### config.mk
export PLATFORM = ihp-sg13g2
export DESIGN_NAME = divider_seq_flat
export DESIGN_NICKNAME = d
export VERILOG_FILES = /design/src/rtl/divider_seq_if.sv /design/src/rtl/divider_seq.sv /design/src/flat_wrapper.sv
export SDC_FILE = /design/constraint.sdc
export NUM_CORES = 1
export LEC_CHECK = 0
export ABC_AREA = 1
export BUFFER_PORTS_ARGS = -buffer_cell sg13g2_buf_4
export CORE_MARGIN = 17
export CORE_UTILIZATION = 62
export DETAILED_ROUTE_END_ITERATION = 6
export GPL_TIMING_DRIVEN = 1
export PLACE_DENSITY = 0.84
export SLEW_MARGIN = 20
export SYNTH_ARGS = -nofsm -noshare
export SYNTH_HDL_FRONTEND = slang
export SYNTH_SLANG_ARGS = --single-unit
### constraint.sdc
create_clock -name clk -period 2.35 [get_ports clk]
set_input_delay 0.235 -clock clk [delete_from_list [all_inputs] [get_ports clk]]
set_output_delay 0.235 -clock clk [all_outputs]
set_load 0.01 [all_outputs]
### src/rtl/divider_seq_if.sv
// divider_seq_if: request/result bundle for the sequential divider
interface divider_seq_if #(
    parameter int WIDTH = 8
);
    logic             start;
    logic             signed_mode;
    logic [WIDTH-1:0] dividend;
    logic [WIDTH-1:0] divisor;
    logic [WIDTH-1:0] quotient;
    logic [WIDTH-1:0] remainder;
    logic             ready;
    logic             busy;
    logic             div_by_zero;
    logic             overflow;

    modport master (
        output start, signed_mode, dividend, divisor,
        input  quotient, remainder, ready, busy, div_by_zero, overflow
    );

    modport slave (
        input  start, signed_mode, dividend, divisor,
        output quotient, remainder, ready, busy, div_by_zero, overflow
    );
endinterface

### src/rtl/divider_seq.sv
// divider_seq: multi-cycle restoring divider with signed mode and error flags
module divider_seq #(
    parameter int WIDTH     = 8,
    parameter bit SIGNED_EN = 1'b1
) (
    input logic          clk,
    input logic          rst,
    divider_seq_if.slave bus
);
    typedef enum logic [1:0] {IDLE, CALC, FIX, DONE} state_t;

    localparam int               CW      = $clog2(WIDTH + 1);
    localparam logic [CW-1:0]    CNT_ONE = CW'(1);
    localparam logic [CW-1:0]    CNT_LD  = CW'(WIDTH);
    localparam logic [WIDTH-1:0] MIN_VAL = {1'b1, {(WIDTH-1){1'b0}}};

    state_t           state, state_nx;
    logic [CW-1:0]    cnt;
    logic [WIDTH-1:0] acc_q, acc_r, mag_d;
    logic             neg_q, neg_r, ovf_pend;
    logic [WIDTH-1:0] quotient, remainder;
    logic             dbz, ovf;
    logic             accept, smode, dvd_neg, dvs_neg, dvs_zero, min_by_neg1;
    logic [WIDTH-1:0] dvd_mag, dvs_mag;
    logic [WIDTH:0]   r_sh, trial;
    logic             q_bit;

    // Requests are only taken when no division is in flight
    assign accept      = bus.start && (state == IDLE || state == DONE);
    assign smode       = SIGNED_EN ? bus.signed_mode : 1'b0;
    assign dvd_neg     = smode & bus.dividend[WIDTH-1];
    assign dvs_neg     = smode & bus.divisor[WIDTH-1];
    assign dvd_mag     = dvd_neg ? -bus.dividend : bus.dividend;
    assign dvs_mag     = dvs_neg ? -bus.divisor : bus.divisor;
    assign dvs_zero    = bus.divisor == '0;
    assign min_by_neg1 = smode && bus.dividend == MIN_VAL && bus.divisor == '1;

    // One restoring step: shift in the next dividend bit, keep the trial
    // difference only when it did not borrow
    assign r_sh  = {acc_r, acc_q[WIDTH-1]};
    assign trial = r_sh - {1'b0, mag_d};
    assign q_bit = ~trial[WIDTH];

    assign bus.quotient    = quotient;
    assign bus.remainder   = remainder;
    assign bus.div_by_zero = dbz;
    assign bus.overflow    = ovf;
    assign bus.ready       = state == DONE;
    assign bus.busy        = state == CALC || state == FIX;

    // State register
    always_ff @(posedge clk or negedge rst) begin
        if (!rst) state <= IDLE;
        else      state <= state_nx;
    end

    // Next state: zero divisor short-circuits straight to DONE
    always_comb begin
        state_nx = state;
        case (state)
            IDLE, DONE: state_nx = accept ? (dvs_zero ? DONE : CALC) : state;
            CALC:       state_nx = cnt == CNT_ONE ? FIX : CALC;
            FIX:        state_nx = DONE;
            default:    state_nx = IDLE;
        endcase
    end

    // Datapath: latch magnitudes on accept, iterate in CALC, sign-fix in FIX
    always_ff @(posedge clk or negedge rst) begin
        if (!rst) begin
            cnt       <= '0;
            acc_q     <= '0;
            acc_r     <= '0;
            mag_d     <= '0;
            neg_q     <= 1'b0;
            neg_r     <= 1'b0;
            ovf_pend  <= 1'b0;
            quotient  <= '0;
            remainder <= '0;
            dbz       <= 1'b0;
            ovf       <= 1'b0;
        end else if (accept && dvs_zero) begin
            quotient  <= '1;
            remainder <= bus.dividend;
            dbz       <= 1'b1;
            ovf       <= 1'b0;
        end else if (accept) begin
            cnt      <= CNT_LD;
            acc_q    <= dvd_mag;
            acc_r    <= '0;
            mag_d    <= dvs_mag;
            neg_q    <= dvd_neg ^ dvs_neg;
            neg_r    <= dvd_neg;
            ovf_pend <= min_by_neg1;
            dbz      <= 1'b0;
            ovf      <= 1'b0;
        end else if (state == CALC) begin
            cnt   <= cnt - 1'b1;
            acc_r <= q_bit ? trial[WIDTH-1:0] : r_sh[WIDTH-1:0];
            acc_q <= {acc_q[WIDTH-2:0], q_bit};
        end else if (state == FIX) begin
            quotient  <= neg_q ? -acc_q : acc_q;
            remainder <= neg_r ? -acc_r : acc_r;
            ovf       <= ovf_pend;
        end
    end
endmodule

### src/flat_wrapper.sv
// flat-port wrapper written by rule: the top's interface ports become plain ports
module divider_seq_flat 
#(
    parameter int WIDTH     = 8,
    parameter bit SIGNED_EN = 1'b1
)
  (clk, rst, bus_start, bus_signed_mode, bus_dividend, bus_divisor, bus_quotient, bus_remainder, bus_ready, bus_busy, bus_div_by_zero, bus_overflow);
  divider_seq_if #(.WIDTH(WIDTH)) bus_i ();
  input logic clk;
  input logic rst;
  input wire logic [$bits(bus_i.start)-1:0] bus_start;
  input wire logic [$bits(bus_i.signed_mode)-1:0] bus_signed_mode;
  input wire logic [$bits(bus_i.dividend)-1:0] bus_dividend;
  input wire logic [$bits(bus_i.divisor)-1:0] bus_divisor;
  output wire logic [$bits(bus_i.quotient)-1:0] bus_quotient;
  output wire logic [$bits(bus_i.remainder)-1:0] bus_remainder;
  output wire logic [$bits(bus_i.ready)-1:0] bus_ready;
  output wire logic [$bits(bus_i.busy)-1:0] bus_busy;
  output wire logic [$bits(bus_i.div_by_zero)-1:0] bus_div_by_zero;
  output wire logic [$bits(bus_i.overflow)-1:0] bus_overflow;
  assign bus_i.start = bus_start;
  assign bus_i.signed_mode = bus_signed_mode;
  assign bus_i.dividend = bus_dividend;
  assign bus_i.divisor = bus_divisor;
  assign bus_quotient = bus_i.quotient;
  assign bus_remainder = bus_i.remainder;
  assign bus_ready = bus_i.ready;
  assign bus_busy = bus_i.busy;
  assign bus_div_by_zero = bus_i.div_by_zero;
  assign bus_overflow = bus_i.overflow;
  divider_seq #(.WIDTH(WIDTH), .SIGNED_EN(SIGNED_EN)) u_core (.clk(clk), .rst(rst), .bus(bus_i));
endmodule
==> impl_results.md <==
* Clock Latency Late Sink at 0.24 ns
* First-pass GRT wire length at approximately 16000 um
* Post-CTS Hold Buffers at 0
* Detailed Route Iter0 Violations at 254
* # rows at 24
* Pint at 2.54 mW
* Flops & latches, synth at 51
* Sw Ratio at 33.7%
* Slew Limit Fails at 0
* CP Class: register to register
* Vias per Instance at a little over 6
* Die height at 127 um
* Root Buffer: buf_4
* Pins over their fanout limit at 0
* Slew @ Worst Pin at just under 0.4 ns
* RSZ-0062 raised after global routing: false
* Syn_nets at 393
* Clock power share at slightly below 9%
* Post-route minimum period at 1.68 ns
* Placed Area at 0.00598 mm2
* CP Data Arrival Time at 1.78 ns
* Post-DRT Antenna Nets at 0
* Max_slew headroom at between 80% and 90%
* Area leader, netlist: dfrbpq_1
* Final setup vio count at 0
* GRT overflow at 0
* Post-CTS Setup Repair Bufs at 0
* Main synth FF type: dfrbpq_1
* YS warnings at 1
* Vias in the first global route at 2593
* Critical path required time at 2.44 ns
* Mux cell area share after synthesis at less than 1%
* Die width at 127 um
* Clk pin slew, worst setup/hold paths at 0.05 ns
* VDD IR-drop max at around 5800 uV
* Well-Tap Cells at 0
* Clock buffer depth at 2
* Post-Syn Area at 0.00534 mm2
* Die ar. at 0.0161 mm2
* P_sw at around 1.3 mW
* Ant. Diodes at 0
* CTS tree: done
* Design Area, Final at 0.00614 mm2
* Complex-gate fraction of the synthesized area at 14.4%
* Syn Area/Cell at 14.3 um2
* WL Metal4 at 517 um
* Metal3 wire length at 4430 um
* Seq/Total Area, Yosys at 46.8%
* Routability cong. at about 0.5
* Worst setup EP type: register
* Cts bufs inserted at 9
* Post-Syn Instances at ~370
* Post-Route WL at 10100 um
* Most instantiated library cell after synthesis: nand2_1
* Max_cap viols at 0
* DRC at 0
* Final HPWL from detailed placement at around 8200 um
* Main combinational cell family by area after synthesis: simple AND/OR/NAND/NOR gates
* Pwr/cell area at 625 mW/mm2
* Area delta synth->final at 15.0%
* Avg WL per Cell at 23.0 um
* CTS resizes at 0
* Hold Path Class: input port to asynchronous set/reset pin
* Share of layout cells above drive strength 1 at 15.6%
* Total iterations of the first detailed-routing run at 4
* Routed vias at 2653
* Pin count of the biggest net entering global routing at 9
* Most instantiated cells after synthesis: 75 x nand2_1, 51 x dfrbpq_1, 48 x inv_1, 41 x o21ai_1, 27 x xnor2_1
* Fin. Hold Viols at 0
* Xor/xnor cell area share of the yosys netlist at 9.52%
* Flop pwr share at roughly 50%
* Core Footprint at 0.00836 mm2
* H-tree Lvls at 3
* Synth top area cells: dfrbpq_1 47%, nand2_1 10%, xnor2_1 7.3%, o21ai_1 7.0%, inv_1 4.9%
* Leakage power total at between 150 and 200 nW
* Starting Density at 63.8%
* Initial antenna violation count at 0
* Comb pwr share at 40.8%
* Clock Sinks at just over 50
* Critical Path Source Type: register
* Net count, final at 454
* Library cells used by synthesis at 27
* CP Max Fanout at 7
* Synthesized-area fraction occupied by and/or/nand/nor cells at 21.9%
* Yosys top cell area share at 46.8%
* Port bufs at 39
* WL Metal2 at approximately 5100 um
* GRT Overall Usage at between 8 and 9%
* Clk_skew at roughly 0.0070 ns
* Outcome: finished, final reports clean
* Fmax at 0.594 GHz
* Post-route clock period utilization at 71.6%
* Post-Route Setup TNS at 0 ns
* IO Pins at 40
sequential cells by signal (all words and copies together) (netlist names):
name and cells:
u_core.acc_q 8, u_core.acc_r 8, u_core.bus.div_by_zero 1, u_core.bus.overflow 1, u_core.bus.quotient 8, u_core.bus.remainder 8, u_core.cnt 4, u_core.mag_d 8
u_core.neg_q 1, u_core.neg_r 1, u_core.ovf_pend 1, u_core.state 2
final timing paths:
path,startpoint,endpoint,slack (ns),cells after the start
max in group asynchronous,rst,u_core.bus.remainder[1],1.44,4
worst max-delay path,u_core.acc_r[0],u_core.acc_r[2],0.67,19
min in group clk,bus_start,u_core.state[1],0.17,2
worst max register to register,u_core.acc_r[0],u_core.acc_r[2],0.67,19
worst min-delay path,rst,u_core.cnt[0],0.17,1
worst min register to register,u_core.bus.quotient[0],u_core.bus.quotient[0],0.30,2
layout by cell type (no fill, tap or decap), types with 4 or more instances in the layout:
cell type   n
nand2_1    75
inv_1      53
dfrbpq_1   51
buf_4      48
o21ai_1    41
xnor2_1    27
nand3_1    22
a21oi_1    20
nor2_1     19
buf_1      19
a22oi_1    15
nand2_2    10
xor2_1      8
inv_2       5
nand2b_1    5
or2_1       4
cell families (layout without fill, tap and decap cells):
group                     after synthesis  count (layout)
AOI/OAI and AO/OA                      80              80
xor gates and xnor gates               35              35
buffers and inverters                  62             126
DFF                                    51              51
muxes                                   1               1
and+or+nand+nor                       144             144
metrics by stage:
step	worst slack [ns]	power [mW]	hold slack, ns	cells	util (%)
final	0.668	3.84	0.169	437	73.4
after global routing	0.467	4.09	0.145	437	73.4
after CTS	0.711	3.84	0.163	437	73.4
after detailed placement	0.648	3.50	0.287	423	71.5
after global placement	0.738	3.43	0.285	423	71.5
after floorplan	0.990	2.99	0.279	373	-
layer usage:
layer	share of wire, %	global-route usage (%)
Metal2	51	23.3
Metal3	44	13.7
Metal4	5.1	0
Metal5	0.020	0
power by group through the flow:
stage | Clock, mW | Combinational (mW) | Sequential [mW]
after global placement | 0 | 1.49 | 1.94
after detailed placement | 0 | 1.54 | 1.95
final | 0.335 | 1.57 | 1.94
after global routing | 0.377 | 1.75 | 1.97
after CTS | 0.344 | 1.55 | 1.94
after floorplan | 0 | 1.08 | 1.91
cell type report:
class | instances | area [um2]
Multi-Input combinational cell | 260 | 2470
Timing Repair Buffer | 58 | 704
Clock inverter | 5 | 27.2
Sequential cell | 51 | 2500
Inverter | 54 | 308
Clock buffer | 9 | 131
Fill cell | 417 | 2220
critical path, cell delays in order (launching register included):
cell and delay (ns):
dfrbpq_1 0.25, inv_2 0.07, nor2_1 0.10, a21oi_2 0.06, nand2_1 0.06, nand3_1 0.11, nand2_2 0.06, nand2_1 0.05
nand2_1 0.05, nand2_2 0.06, nand2_2 0.05, nand2_1 0.07, nand2_2 0.05, nand2_2 0.05, nand2_1 0.05, nand2_2 0.07
buf_1 0.14, nand2_1 0.05, nand3_1 0.08, o21ai_1 0.06
(Power assumes the default switching activity.)
